### src/rtl/ctrl_pkg.sv
// Shared constants for the multi-cycle main control FSM.
// Holds state encodings, opcodes, mux/ALU encodings and the decoded control vector.
// Pure declarations; no timing or flow-control behaviour of its own.
package ctrl_pkg;

  // FSM state encodings (4-bit, visible on the debug port)
  localparam logic [3:0] S_FETCH     = 4'd0;
  localparam logic [3:0] S_DECODE    = 4'd1;
  localparam logic [3:0] S_MEM_ADDR  = 4'd2;
  localparam logic [3:0] S_MEM_READ  = 4'd3;
  localparam logic [3:0] S_MEM_WB    = 4'd4;
  localparam logic [3:0] S_MEM_WRITE = 4'd5;
  localparam logic [3:0] S_EXEC      = 4'd6;
  localparam logic [3:0] S_R_WB      = 4'd7;
  localparam logic [3:0] S_ADDI_EXEC = 4'd8;
  localparam logic [3:0] S_ADDI_WB   = 4'd9;
  localparam logic [3:0] S_BRANCH    = 4'd10;
  localparam logic [3:0] S_JUMP      = 4'd11;
  localparam logic [3:0] S_ILLEGAL   = 4'd12;

  // Opcode field values (IR[31:26])
  localparam logic [5:0] OP_R    = 6'h00;
  localparam logic [5:0] OP_J    = 6'h02;
  localparam logic [5:0] OP_BEQ  = 6'h04;
  localparam logic [5:0] OP_ADDI = 6'h08;
  localparam logic [5:0] OP_LB   = 6'h20;
  localparam logic [5:0] OP_LW   = 6'h23;
  localparam logic [5:0] OP_SB   = 6'h28;
  localparam logic [5:0] OP_SW   = 6'h2B;

  // ALU operation class
  localparam logic [1:0] ALU_ADD   = 2'b00;
  localparam logic [1:0] ALU_SUB   = 2'b01;
  localparam logic [1:0] ALU_FUNCT = 2'b10;

  // ALU B operand select
  localparam logic [1:0] ALUB_REG    = 2'b00;
  localparam logic [1:0] ALUB_FOUR   = 2'b01;
  localparam logic [1:0] ALUB_IMM    = 2'b10;
  localparam logic [1:0] ALUB_BRANCH = 2'b11;

  // PC source select
  localparam logic [1:0] PCSRC_ALU    = 2'b00;
  localparam logic [1:0] PCSRC_ALUOUT = 2'b01;
  localparam logic [1:0] PCSRC_JUMP   = 2'b10;

  // Decoded datapath controls for one cycle
  typedef struct packed {
    logic       pc_write;
    logic       pc_write_cond;
    logic       ir_write;
    logic       mem_read;
    logic       mem_write;
    logic       reg_write;
    logic       byte_ops;
    logic       reg_dst;
    logic       mem_to_reg;
    logic       alu_src_a;
    logic [1:0] alu_src_b;
    logic [1:0] alu_op;
    logic [1:0] pc_source;
  } ctrl_out_t;

endpackage

### src/rtl/ctrl_decode.sv
// Next-state and control-vector decode for the multi-cycle control FSM.
// Latency: purely combinational, zero cycles.
// Backpressure: memReady stalls FETCH, MEM_READ and MEM_WRITE; ignored elsewhere.
module ctrl_decode
  import ctrl_pkg::*;
#(
  parameter int OPW = 6
) (
  input  logic [3:0]     state,
  input  logic [OPW-1:0] opcode,
  input  logic           memReady,
  output logic [3:0]     next_state,
  output ctrl_out_t      ctrl
);

  logic is_lb;
  logic is_lw;
  logic is_sb;
  logic is_sw;

  assign is_lb = (opcode == OP_LB);
  assign is_lw = (opcode == OP_LW);
  assign is_sb = (opcode == OP_SB);
  assign is_sw = (opcode == OP_SW);

  // Map (state, opcode, memReady) to next state and this cycle's controls
  always_comb begin
    next_state = state;
    ctrl       = '0;
    case (state)
      S_FETCH: begin
        ctrl.mem_read  = 1'b1;
        ctrl.alu_src_b = ALUB_FOUR;
        ctrl.alu_op    = ALU_ADD;
        ctrl.pc_source = PCSRC_ALU;
        if (memReady) begin
          ctrl.ir_write = 1'b1;
          ctrl.pc_write = 1'b1;
          next_state    = S_DECODE;
        end
      end
      S_DECODE: begin
        // Branch target is precomputed here while the opcode is decoded
        ctrl.alu_src_b = ALUB_BRANCH;
        if (is_lb || is_lw || is_sb || is_sw) next_state = S_MEM_ADDR;
        else if (opcode == OP_R)              next_state = S_EXEC;
        else if (opcode == OP_ADDI)           next_state = S_ADDI_EXEC;
        else if (opcode == OP_BEQ)            next_state = S_BRANCH;
        else if (opcode == OP_J)              next_state = S_JUMP;
        else                                  next_state = S_ILLEGAL;
      end
      S_MEM_ADDR: begin
        ctrl.alu_src_a = 1'b1;
        ctrl.alu_src_b = ALUB_IMM;
        if (is_lb || is_lw)      next_state = S_MEM_READ;
        else if (is_sb || is_sw) next_state = S_MEM_WRITE;
        else                     next_state = S_ILLEGAL;
      end
      S_MEM_READ: begin
        ctrl.mem_read = 1'b1;
        ctrl.byte_ops = is_lb;
        if (memReady) next_state = S_MEM_WB;
      end
      S_MEM_WB: begin
        ctrl.reg_write  = 1'b1;
        ctrl.mem_to_reg = 1'b1;
        ctrl.byte_ops   = is_lb;
        next_state      = S_FETCH;
      end
      S_MEM_WRITE: begin
        ctrl.mem_write = 1'b1;
        ctrl.byte_ops  = is_sb;
        if (memReady) next_state = S_FETCH;
      end
      S_EXEC: begin
        ctrl.alu_src_a = 1'b1;
        ctrl.alu_src_b = ALUB_REG;
        ctrl.alu_op    = ALU_FUNCT;
        next_state     = S_R_WB;
      end
      S_R_WB: begin
        ctrl.reg_write = 1'b1;
        ctrl.reg_dst   = 1'b1;
        next_state     = S_FETCH;
      end
      S_ADDI_EXEC: begin
        ctrl.alu_src_a = 1'b1;
        ctrl.alu_src_b = ALUB_IMM;
        ctrl.alu_op    = ALU_ADD;
        next_state     = S_ADDI_WB;
      end
      S_ADDI_WB: begin
        ctrl.reg_write = 1'b1;
        next_state     = S_FETCH;
      end
      S_BRANCH: begin
        ctrl.alu_src_a     = 1'b1;
        ctrl.alu_op        = ALU_SUB;
        ctrl.pc_write_cond = 1'b1;
        ctrl.pc_source     = PCSRC_ALUOUT;
        next_state         = S_FETCH;
      end
      S_JUMP: begin
        ctrl.pc_write  = 1'b1;
        ctrl.pc_source = PCSRC_JUMP;
        next_state     = S_FETCH;
      end
      // ILLEGAL and unused encodings 13-15 all park in ILLEGAL
      default: next_state = S_ILLEGAL;
    endcase
  end

endmodule

### src/rtl/multi_cycle_control.sv
// Multi-cycle MIPS-style main control FSM; optional perf counters via CTRL_PERF_COUNT_EN.
// Latency: J/BEQ 3, R/ADDI/SW/SB 4, LW/LB 5 cycles, plus one per memory-wait cycle.
// Backpressure: holds in FETCH/MEM_READ/MEM_WRITE until memReady; reset forces all outputs to 0.
module multi_cycle_control
  import ctrl_pkg::*;
#(
  parameter int OPW = 6
) (
  input  logic           clk,
  input  logic           reset,
  input  logic [OPW-1:0] opcode,
  input  logic           memReady,
  output logic           pcWrite,
  output logic           pcWriteCond,
  output logic           irWrite,
  output logic           memRead,
  output logic           memWrite,
  output logic           regWrite,
  output logic           byteOperations,
  output logic           regDst,
  output logic           memToReg,
  output logic           aluSrcA,
  output logic [1:0]     aluSrcB,
  output logic [1:0]     aluOp,
  output logic [1:0]     pcSource,
  output logic           illegalOp,
  output logic [3:0]     state
`ifdef CTRL_PERF_COUNT_EN
  ,
  output logic [31:0]    cycleCount,
  output logic [31:0]    instrCount
`endif
);

  logic [3:0] state_q;
  logic [3:0] next_state;
  logic       illegal_q;
  ctrl_out_t  ctrl;
  ctrl_out_t  ctrl_g;

  ctrl_decode #(.OPW(OPW)) u_decode (
    .state      (state_q),
    .opcode     (opcode),
    .memReady   (memReady),
    .next_state (next_state),
    .ctrl       (ctrl)
  );

  // State register and sticky illegal-opcode flag
  always_ff @(posedge clk) begin
    if (reset) begin
      state_q   <= S_FETCH;
      illegal_q <= 1'b0;
    end else begin
      state_q <= next_state;
      if (next_state == S_ILLEGAL) illegal_q <= 1'b1;
    end
  end

  // Reset masks every output so no PC increment or write leaks out during reset
  always_comb begin
    ctrl_g = ctrl;
    if (reset) ctrl_g = '0;
  end

  assign pcWrite        = ctrl_g.pc_write;
  assign pcWriteCond    = ctrl_g.pc_write_cond;
  assign irWrite        = ctrl_g.ir_write;
  assign memRead        = ctrl_g.mem_read;
  assign memWrite       = ctrl_g.mem_write;
  assign regWrite       = ctrl_g.reg_write;
  assign byteOperations = ctrl_g.byte_ops;
  assign regDst         = ctrl_g.reg_dst;
  assign memToReg       = ctrl_g.mem_to_reg;
  assign aluSrcA        = ctrl_g.alu_src_a;
  assign aluSrcB        = ctrl_g.alu_src_b;
  assign aluOp          = ctrl_g.alu_op;
  assign pcSource       = ctrl_g.pc_source;
  assign illegalOp      = illegal_q & ~reset;
  assign state          = reset ? S_FETCH : state_q;

`ifdef CTRL_PERF_COUNT_EN
  logic [31:0] cycle_q;
  logic [31:0] instr_q;

  // Cycle counter runs outside ILLEGAL; instruction counter ticks on each return to FETCH
  always_ff @(posedge clk) begin
    if (reset) begin
      cycle_q <= 32'd0;
      instr_q <= 32'd0;
    end else begin
      if (state_q < S_ILLEGAL) cycle_q <= cycle_q + 32'd1;
      if ((state_q != S_FETCH) && (next_state == S_FETCH)) instr_q <= instr_q + 32'd1;
    end
  end

  assign cycleCount = reset ? 32'd0 : cycle_q;
  assign instrCount = reset ? 32'd0 : instr_q;
`endif

endmodule
### config.mk
export PLATFORM = ihp-sg13g2
export DESIGN_NAME = multi_cycle_control
export DESIGN_NICKNAME = d
export VERILOG_FILES = /design/src/rtl/ctrl_pkg.sv /design/src/rtl/ctrl_decode.sv /design/src/rtl/multi_cycle_control.sv
export SDC_FILE = /design/constraint.sdc
export NUM_CORES = 1
export LEC_CHECK = 0
export BUFFER_PORTS_ARGS = -buffer_cell sg13g2_buf_1
export CAP_MARGIN = 30
export CELL_PAD_IN_SITES_DETAIL_PLACEMENT = 0
export CELL_PAD_IN_SITES_GLOBAL_PLACEMENT = 1
export CORE_UTILIZATION = 41
export CTS_BUF_LIST = sg13g2_buf_2 sg13g2_buf_4 sg13g2_buf_8
export CTS_CLUSTER_DIAMETER = 40
export CTS_CLUSTER_SIZE = 4
export DETAILED_ROUTE_END_ITERATION = 8
export GPL_TIMING_DRIVEN = 0
export PLACE_DENSITY = 0.85
export SLEW_MARGIN = 20
export SYNTH_ARGS = -nofsm -noshare
export SYNTH_HDL_FRONTEND = slang
export SYNTH_HIERARCHICAL = 1
export SYNTH_SLANG_ARGS = --single-unit
### constraint.sdc
create_clock -name clk -period 1.4 [get_ports clk]
set_input_delay 0.14 -clock clk [delete_from_list [all_inputs] [get_ports clk]]
set_output_delay 0.14 -clock clk [all_outputs]
set_load 0.01 [all_outputs]
# Word level (Yosys, flattened, before mapping)
# Cells that the tools add are included.
# op_classes
n_mux	27
n_eq_ne	19
n_reduce_logical	12
bitwise	2
# ops
cell	count
$mux W4	9
$pmux W4 S8	1
$eq A6 B6 Y1 const B	4
$eq A4 B4 Y1 const B	5
$eq A4 B3 Y1 const B	4
$mux W16	1
$mux W1	9
$eq A4 B2 Y1 const B	2
$pmux W2 S2	2
$eq A6 B2 Y1 const B	1
$eq A6 B3 Y1 const B	1
$eq A6 B4 Y1 const B	1
$logic_not A6 Y1	1
$mux W3	2
$pmux W2 S3	1
$reduce_or A2 Y1	3
$reduce_or A5 Y1	1
$eq A4 B1 Y1 const B	1
$logic_not A4 Y1	1
$logic_or A1 B1 Y1	4
$pmux W1 S2	2
$reduce_or A4 Y1	1
$reduce_or A3 Y1	1
$and A1 B1 Y1	1
$not A1 Y1	1
# word_totals
register_bits	5
inputBits	9
elab_cells	62
out_inout_bits	21

# Longest topological paths before layout
# Gate-level depths: netlist (run 1).
# logic_depth
word_depth	8
mapped_depth	10
depth_no_buf	8

# Hierarchy
# The synthesis (run 1) kept the hierarchy.
# modules_own_cells
module	cells_per_inst	seq_area_each_um2	instances	area_per_inst_um2
ctrl_decode	92	0.0	1	897.9
multi_cycle_control	38	244.9	1	698.5

# Worst setup path before layout (run 1)
# Ideal clock, no wire load.
# synth_path
kind	reg2reg
from	reg state_q[2]
to	reg illegal_q
path_buffers	2
required_time_ps	1277
setup_time_ps	123
path_slack_ps	319
path_stages_with_launch	11
arrival_time_ps	958
synth_period_minus_slack_ps	1081
path_cell_list	dfrbpq_1 > buf_8 > or2_1 > buf_4 > nor3_1 > or2_1 > a221oi_1 > o21ai_1 > nor2_2 > nand3_1 > a21oi_1
# synth_via
elab_chain_cells	4
word_cells_on_any_way	18
classes_between	eq/ne: 12; mux: 4; reduce/logical: 2
# synth_lines
item	line_no	source
from (decl)	multi_cycle_control.sv:35	logic [3:0] state_q;
from (signal assigned)	multi_cycle_control.sv:55	state_q <= next_state;
$eq A4 B4 Y1 / $eq A4 B3 Y1 (equally long branches)	ctrl_decode.sv:30	case (state)
$reduce_or A5 Y1 (no source line)	n/a	
$pmux W4 S8 (*)	ctrl_decode.sv:30	
named net next_state[0]	multi_cycle_control.sv:36	logic [3:0] next_state;
$eq A4 B4 Y1 (*)	multi_cycle_control.sv:56	if (next_state == S_ILLEGAL) illegal_q <= 1'b1;
to (signal assigned)	multi_cycle_control.sv:53	illegal_q <= 1'b0;
to (signal assigned)	multi_cycle_control.sv:56	
to (decl)	multi_cycle_control.sv:37	logic illegal_q;
# The timed path passes the listed nets; every way through them passes the cells marked *.
# A chain may end at the register's enable or synchronous reset.

# Worst setup path in the final report (run 1)
# layout_path
from	reg state_q[2]
to	reg state_q[0]
# layout_via
elab_chain_cells	3
word_cells_on_any_way	14
classes_between	eq/ne: 11; mux: 1; reduce/logical: 2
# layout_lines
item	line_no
$eq A4 B4 Y1 / $eq A4 B3 Y1 (equally long branches)	ctrl_decode.sv:30
$reduce_or A5 Y1 (no source line)	n/a
$pmux W4 S8 (*)	ctrl_decode.sv:30
named net next_state[0]	multi_cycle_control.sv:36
# Marked as above.

==> results of run 1 <==
==> critical path, stage by stage, from the launching register on <==
cell and delay [ps]:
dfrbpq_2 200, buf_8 80, buf_4 90, or2_1 130, buf_8 90, nor3_1 90
or2_1 110, a221oi_1 40, o21ai_1 100, buf_1 120, buf_1 70, nor2b_2 90
==> cells by family (layout without fill, tap and decap cells) <==
logic type	count (synthesis)	in the layout	synth area share, %
AND/OR/NAND/NOR	78	78	46.8
AO/OA/AOI/OAI	26	26	16.8
flip-flops	5	5	15.3
XOR/XNOR	4	4	3.64
buffers and inverters	16	56	16.9
other	1	5	0.455
==> per-stage QoR <==
stage	setup TNS, ps	hold slack, ps	cells	instance area, um^2
after global routing	-13.5	129	174	1970
final	0	130	174	1970
after detailed placement	0	284	168	1870
after floorplan	0	269	134	1630
after CTS	0	131	173	1910
after global placement	0	282	161	1820
==> registers in the layout (all words and copies together), names as in the netlist <==
signal     count
illegal_q      1
state_q        4
==> how the worst max path moves through the flow <==
stage | end | depth (start not counted)
4_1_cts | byteOperations | 8
5_1_grt | state_q[0] | 11
3_3_place_gp | illegal_q | 10
2_1_floorplan | illegal_q | 10
6_report | state_q[0] | 11
3_5_place_dp | illegal_q | 11
==> cell type report <==
cell class | count | area, um^2
Fill cell | 241 | 1780
Sequential cell | 5 | 249
Buffer | 11 | 252
Clock inverter | 1 | 5.44
Tie cell | 5 | 36.3
Multi-Input combinational cell | 108 | 1100
Timing Repair Buffer | 36 | 274
Clock buffer | 3 | 27.2
Inverter | 5 | 29.0
==> power breakdown <==
part | internal [W] | switching [W] | total (W)
combinational | 0.000157 | 0.000129 | 0.000286
clock | 0.0000442 | 0.0000368 | 0.0000810
sequential | 0.000211 | 0.00000863 | 0.000219
==> cells in the final DEF, fill, tap and decap left out, types with 4 or more instances in the layout <==
| cell type | synthesis | layout |
|---|---|---|
| a21oi_1 | 4 | 4 |
| a22oi_1 | 6 | 6 |
| buf_1 | 2 | 34 |
| buf_2 | 0 | 6 |
| buf_8 | 4 | 5 |
| inv_1 | 5 | 5 |
| nand2_1 | 8 | 8 |
| nand2b_1 | 6 | 4 |
| nor2_1 | 20 | 20 |
| nor2b_1 | 7 | 7 |
| nor2b_2 | 20 | 20 |
| o21ai_1 | 11 | 11 |
| or2_1 | 4 | 4 |
| tiehi | 1 | 5 |
==> metal layers <==
layer / track usage, % / vias up / routed length [um]
Metal1: - / 514 / -
Metal2: 15.4 / 419 / 1990
Metal3: 7.07 / 10 / 1470
Metal4: 0 / 0 / 42
Metal5: 0 / - / 0
==> repair_timing <==
action,CTS,global route
setup buffers,1,1
pin swaps,0,1
gates resized for setup,1,11
setup endpoints to repair,2,8
==> run_results.csv, run 1 <==
group,metric,value,unit
status,status,"complete, no violations",
yosys,synth_top_area_share,15.9,%
sta,clock.fmax,0.758,GHz
clock_tree,cts.sinks,5,
grt,grt_pass1_wl,5770,um
place,hpwl,2850,um
routing,wl_per_cell,20.2,um
critical_path,critPathArrivalTime,1340,ps
min_path,worst_hold_path_type,"in -> reg",
routing,drtIter0Drc,100,
critical_path,start_kind,"flip-flop",
cells_and_area,fin_nets,184,
yosys,post_synth.cell_area_avg,12.3,um^2
routing,drt_first_pass_iters,4,
floorplan,die_area,0.00949,mm^2
floorplan,core-area,0.00374,mm^2
yosys,yosys_warnings,4,
grt,antenna_found_initial,0,
yosys,syn_inst,130,
critical_path,rr_worst_depth,11,
floorplan,ioPinCount,30,
yosys,yosysTopAreaCell,"nor2b_2",
sta,drv_fanout,0,
grt,grt_overflow,0,
sta,finalHoldViolCount,0,
routing,vias,943,
sta,post-route-period-util,94.2,%
sta,post-route-min-period,1320,ps
pwr,powerDensity,298,mW/mm^2
critical_path,r2r-start,"state_q[2]",
critical_path,r2r_slack,80,ps
clock_tree,cts_tree,"done",
sta,setup_viol,0,
floorplan,start_util,42.6,%
cells_and_area,drive_above_1_share,25.3,%
sta,tightest_slew,241,ps
critical_path,crit_fanout,8,
yosys,yosysUniqueCellTypes,26,
routing,routed_wl,3510,um
critical_path,end_kind,"flip-flop",
clock_tree,ctsHtreeMaxLevel,1,
yosys,ys.flop_type,"dfrbpq_1",
cells_and_area,utilization,52.6,%
yosys,netlist_area,0.00160,mm^2
floorplan,rows,16,
floorplan,well_tap_count,0,
min_path,min_from,"reset",
run,drv_cap,0,
clock_tree,cts_hold_buf,0,
yosys,synth_seq_cells,5,
routing,routed_via_density,5.42,
floorplan,die_h,97.4,um
routing,ant_nets,0,
sta,slew_headroom,90.4,%
critical_path,critPathLaunch,"state_q[2]",
cells_and_area,num_antenna_cells,0,
cells_and_area,synthToLayoutAreaGrowth,23.3,%
place,gp_congestion,0.489,
sta,slew_viol_final,0,
clock_tree,clk_latency,140,ps
pwr,report.power.total,0.000586,W
min_path,hold_depth,2,
pwr,power.leakage,120,nW
grt,grt_max_degree,9,
place,io_buffers,27,
critical_path,reg2reg_to,"state_q[0]",
pwr,vdd_ir_drop_max,2.00,mV
grt,track_usage,5.33,%
critical_path,required,1420,ps
floorplan,die_w,97.4,um
yosys,synth_common_cells,"nor2_1 (20), nor2b_2 (20), o21ai_1 (11)",
sta,fin_skew,4.40,ps
routing,drc,0,
clock_tree,clk_path_buf_depth,2,
sta,layout_setup_ws,81.4,ps
critical_path,crit_type,"reg -> reg",
place,pre_cts_ws,1.31,ps
clock_tree,clkTransAtPathRegs,40,ps
clock_tree,cts-buffers-inserted,3,
clock_tree,cts-root-buf,"buf_2",
min_path,hold_end,"state_q[1]",
yosys,synth_seq_area_share,15.3,%
yosys,synth_area_leaders,"nor2b_2 (16%), dfrbpq_1 (15%), nor2_1 (9.1%), o21ai_1 (6.3%), buf_8 (5.9%)",
grt,grt_pass1_vias,949,
No activity file was read; power rests on OpenSTA's default activity.
==> run 2, diff against run 1 <==
Settings changed: BUFFER_PORTS_ARGS -buffer_cell sg13g2_buf_1 to default, CORE_AREA from default to 18 18 81 84, CORE_UTILIZATION 41 to default, DIE_AREA from default to 0 0 99 102, DONT_BUFFER_PORTS from default to 1, PLACE_DENSITY 0.85 to 0.73.
==> run_results.csv, run 2 (synthesis gave the netlist of run 1 again) <==
group,metric,value,unit
sta,slew_headroom,90.5,%
clock_tree,clk_latency,140,ps
floorplan,start_util,39.8,%
routing,wl_per_cell,22.1,um
clock_tree,cts_tree,"done",
floorplan,well_tap_count,0,
cells_and_area,largestRegisters,"state_q: 4 flops, illegal_q: 1 flops",
clock_tree,cts_hold_buf,0,
cells_and_area,drive_above_1_share,25.3,%
grt,grt_pass1_vias,894,
floorplan,die_w,99,um
critical_path,crit_type,"reg -> reg",
critical_path,critPathLaunch,"state_q[2]",
min_path,worst_hold_path_type,"in -> reg",
routing,vias,861,
routing,routed_via_density,5.90,
routing,metal2_length,1690,um
cells_and_area,num_antenna_cells,0,
clock_tree,clk_path_buf_depth,2,
floorplan,ioPinCount,30,
clock_tree,ctsHtreeMaxLevel,1,
pwr,vdd_ir_drop_max,1.87,mV
critical_path,critical_path.top_delay_family,"simple AND/OR/NAND/NOR gates",
clock_tree,cts-root-buf,"buf_2",
sta,post-route-min-period,1310,ps
routing,routed_wl,3220,um
sta,drv_fanout,0,
cells_and_area,synthToLayoutAreaGrowth,8.18,%
cells_and_area,instances_no_fill,146,
routing,ant_nets,0,
pwr,powerDensity,315,mW/mm^2
floorplan,die_h,102,um
cells_and_area,final_area,0.00173,mm^2
critical_path,r2r-start,"state_q[2]",
min_path,min_from,"reset",
grt,antenna_found_initial,0,
sta,clock.fmax,0.761,GHz
grt,grt_pass1_wl,5210,um
critical_path,crit_fanout,8,
routing,wl_metal3,1530,um
cells_and_area,largest_reg_flops,4,
grt,grt_overflow,0,
sta,whs,132,ps
routing,drc,0,
critical_path,critPathArrivalTime,1330,ps
place,gp_congestion,0.494,
critical_path,cp_num_buf_inv,3,
status,status,"complete, no violations",
sta,post-route-period-util,93.9,%
sta,setup_viol,0,
place,placed_cells,141,
routing,drt_first_pass_iters,4,
critical_path,slowest_stage,"dfrbpq_1",
critical_path,cp_cell_sequence,"buf_8, buf_4, or2_1, buf_4, nor3_1, or2_1, a221oi_1, o21ai_1, nor2_2, nand3_1, a21oi_1",
sta,slew_viol_final,0,
critical_path,end_kind,"flip-flop",
critical_path,cpPeakStageDelay,200,ps
cells_and_area,largest_register,"state_q",
place,dpl_cell_area,0.00168,mm^2
place,hpwl,2710,um
floorplan,rows,17,
critical_path,start_kind,"flip-flop",
routing,drtIter0Drc,68,
cells_and_area,mostFrequentLayoutCells,"nor2b_2 (20), nor2_1 (20), o21ai_1 (11)",
routing,wl_metal4,6,um
sta,finalHoldViolCount,0,
sta,tightest_slew,237,ps
grt,track_usage,4.51,%
floorplan,core-area,0.00401,mm^2
pwr,report.power.total,0.000544,W
clock_tree,cts-buffers-inserted,3,
floorplan,die_area,0.0101,mm^2
grt,grt_max_degree,9,
clock_tree,cts.sinks,5,
pwr,power.leakage,148,nW
run,drv_cap,0,
sta,fin_skew,1.57,ps
clock_tree,clkTransAtPathRegs,40,ps
critical_path,required,1420,ps
cells_and_area,fin_nets,156,
place,io_buffers,0,
## run 2: changes by cell type in the layout (fill, tap and decap cells not counted), sizes merged
cell	delta
buf	-28
## run 2: final cells by class
class                           instances  area (um^2)
Buffer                                 11          243
Clock buffer                            3         27.2
Clock inverter                          1         5.44
Fill cell                             279         2280
Inverter                                5         27.2
Multi-Input combinational cell        108         1070
Sequential cell                         5          245
Tie cell                                5         36.3
Timing Repair Buffer                    8         68.9
## run 2: through the flow
| stage | setup WS (ps) | utilization (%) | TNS [ps] |
|---|---|---|---|
| global route | -7.82 | 43.1 | -7.82 |
| finish | 86.0 | 43.1 | 0 |
| floorplan | 319 | - | 0 |
| global placement | 197 | 40.5 | 0 |
| detailed placement | 29.7 | 41.8 | 0 |
| CTS | 6.45 | 42.6 | 0 |
## run 2: path summary, 6_finish.rpt
| check | slack, ps | endpoint | cells past startpoint |
|---|---|---|---|
| min | 130 | state_q[3] | 2 |
| min reg2reg | 300 | illegal_q | 2 |
| max | 90 | illegal_q | 11 |
| max reg2reg | 90 | illegal_q | 11 |
## run 2: worst register-to-register path: cells and delay by family, from the launching register on
kind | cells | stage delay (ps)
AND/OR/NAND/NOR | 5 | 400
flip-flops | 1 | 200
buffers and inverters | 3 | 290
AO/OA/AOI/OAI | 3 | 300
## run 2: what timing repair did
| action | in CTS | in global routing |
|---|---|---|
| hold endpoints to repair | 0 | 0 |
| resized for setup | 0 | 4 |
| setup endpoints to repair | 0 | 3 |
| setup buffers | 0 | 1 |
## run 2: where the power goes
group / switching, W / internal, W
clock: 0.0000368 / 0.0000442
combinational: 0.000110 / 0.000136
sequential: 0.00000801 / 0.000209
## run 2: per-layer routing
| metal | up-vias | track usage (%) | share of wire (%) |
|---|---|---|---|
| Metal1 | 458 | - | - |
| Metal2 | 399 | 11.0 | 52 |
| Metal3 | 4 | 7.40 | 47 |
| Metal4 | 0 | 0 | 0.19 |
| Metal5 | - | 0 | 0 |
==> run 3, diff against run 2 <==
Settings changed: CORE_AREA 18 18 81 84 to default, CORE_UTILIZATION from default to 30, CTS_CLUSTER_SIZE 4 to 5, DIE_AREA 0 0 99 102 to default, PLACE_DENSITY 0.73 to 0.57.
==> run_results.csv, run 3 (synthesis gave the netlist of run 1 again) <==
group,metric,value,unit
status,status,"complete, no violations",
clock_tree,clkTransAtPathRegs,30,ps
cells_and_area,largestRegisters,"state_q: 4 flops, illegal_q: 1 flops",
sta,drv_fanout,0,
grt,antenna_found_initial,0,
cells_and_area,final_area,0.00178,mm^2
cells_and_area,instances_no_fill,147,
sta,post-route-period-util,92.4,%
critical_path,slowest_stage,"dfrbpq_2",
routing,routed_wl,3440,um
critical_path,start_kind,"flip-flop",
floorplan,ioPinCount,30,
routing,drtIter0Drc,59,
floorplan,start_util,32.4,%
critical_path,critPathArrivalTime,1320,ps
grt,track_usage,4.27,%
place,pre_cts_ws,-3.13,ps
sta,setup_viol,0,
routing,wl_per_cell,23.4,um
floorplan,core-area,0.00493,mm^2
place,dpl_cell_area,0.00168,mm^2
sta,grt_setup_unrepaired,"true",
routing,routed_via_density,5.64,
cells_and_area,largest_reg_flops,4,
critical_path,end_kind,"flip-flop",
min_path,worst_hold_path_type,"in -> reg",
sta,tightest_slew,234,ps
routing,vias,829,
routing,metal2_length,1730,um
cells_and_area,mostFrequentLayoutCells,"nor2b_2 (20), nor2_1 (20), o21ai_1 (11)",
floorplan,die_area,0.0117,mm^2
cells_and_area,drive_above_1_share,28.6,%
floorplan,well_tap_count,0,
clock_tree,clk_latency,160,ps
routing,drt_first_pass_iters,4,
place,placed_cells,141,
pwr,report.power.total,0.000595,W
pwr,vdd_ir_drop_max,3.28,mV
critical_path,cp_num_buf_inv,5,
sta,clock.fmax,0.773,GHz
grt,grt_overflow,0,
critical_path,cp_cell_sequence,"buf_8, buf_4, or2_1, buf_8, nor3_1, or2_1, a221oi_1, o21ai_1, buf_1, buf_1, nor2b_2",
critical_path,crit_type,"reg -> reg",
sta,slew_headroom,90.7,%
routing,wl_metal3,1710,um
cells_and_area,fin_nets,157,
routing,wl_metal4,0,um
place,hpwl,2890,um
grt,grt_pass1_vias,891,
routing,drc,0,
cells_and_area,synthToLayoutAreaGrowth,11.4,%
sta,slew_viol_final,0,
cells_and_area,largest_register,"state_q",
sta,layout_setup_ws,107,ps
critical_path,cpPeakStageDelay,190,ps
pwr,powerDensity,334,mW/mm^2
critical_path,required,1430,ps
grt,grt_pass1_wl,5490,um
routing,ant_nets,0,
grt,grt_max_degree,9,
place,gp_congestion,0.491,
clock_tree,cts-buffers-inserted,3,
clock_tree,cts_hold_buf,0,
critical_path,crit_fanout,8,
clock_tree,cts_tree,"done",
clock_tree,cts.sinks,5,
sta,finalHoldViolCount,0,
clock_tree,cts-root-buf,"buf_4",
floorplan,rows,18,
run,drv_cap,0,
sta,fin_skew,1.75,ps
floorplan,die_h,108,um
cells_and_area,num_antenna_cells,0,
sta,post-route-min-period,1290,ps
clock_tree,clk_path_buf_depth,2,
place,io_buffers,0,
floorplan,die_w,108,um
critical_path,critical_path.top_delay_family,"buffers and inverters",
pwr,power.leakage,202,nW
clock_tree,ctsHtreeMaxLevel,1,
## run 3: where the power goes
part	internal, W	switching, W
clock network	0.0000800	0.0000359
logic	0.000145	0.000115
registers	0.000210	0.00000892
total	0.000435	0.000159
## run 3: timing repair
action / in CTS / in global routing
setup endpoints to repair: 1 / 5
cloned: 0 / 0
resized for setup: 1 / 9
setup buffers: 2 / 0
pin swaps: 0 / 2
## run 3: layout make-up
cell class                 count  area (um^2)
inverter                       5         27.2
tie                            5         36.3
buffer                        11          252
timing repair buffer           9         78.0
clock buffer                   3         43.5
sequential                     5          247
clock inverter                 1         5.44
multi-input combinational    108         1090
fill                         355         3150
## run 3: metal layers
| layer | up-vias | share of wire [%] | GRT usage, % |
|---|---|---|---|
| Metal5 | - | 0 | 0 |
| Metal4 | 0 | 0 | 0 |
| Metal3 | 0 | 50 | 7.21 |
| Metal2 | 368 | 50 | 10.2 |
| Metal1 | 461 | - | - |
## run 3: worst paths after layout
| kind | slack (ps) | to | cells past startpoint | from |
|---|---|---|---|---|
| max | 110 | state_q[0] | 11 | state_q[2] |
| min | 120 | state_q[1] | 2 | reset |
| max reg2reg | 110 | state_q[0] | 11 | state_q[2] |
| min reg2reg | 290 | illegal_q | 2 | illegal_q |
## run 3: worst register-to-register path, stage by stage, from the launching register on
cell	delay (ps)
dfrbpq_2	190
buf_8	70
buf_4	90
or2_1	120
buf_8	90
nor3_1	90
or2_1	100
a221oi_1	40
o21ai_1	100
buf_1	110
buf_1	70
nor2b_2	90
## run 3: per-stage QoR
| step | utilization (%) | hold slack [ps] | setup TNS (ps) |
|---|---|---|---|
| 3_5_place_dp | 34.0 | 284 | -3.13 |
| 4_1_cts | 35.3 | 119 | 0 |
| 2_1_floorplan | - | 269 | 0 |
| 3_3_place_gp | 33.0 | 282 | 0 |
| 6_report | 36.1 | 120 | 0 |
| 5_1_grt | 36.1 | 119 | -6.71 |
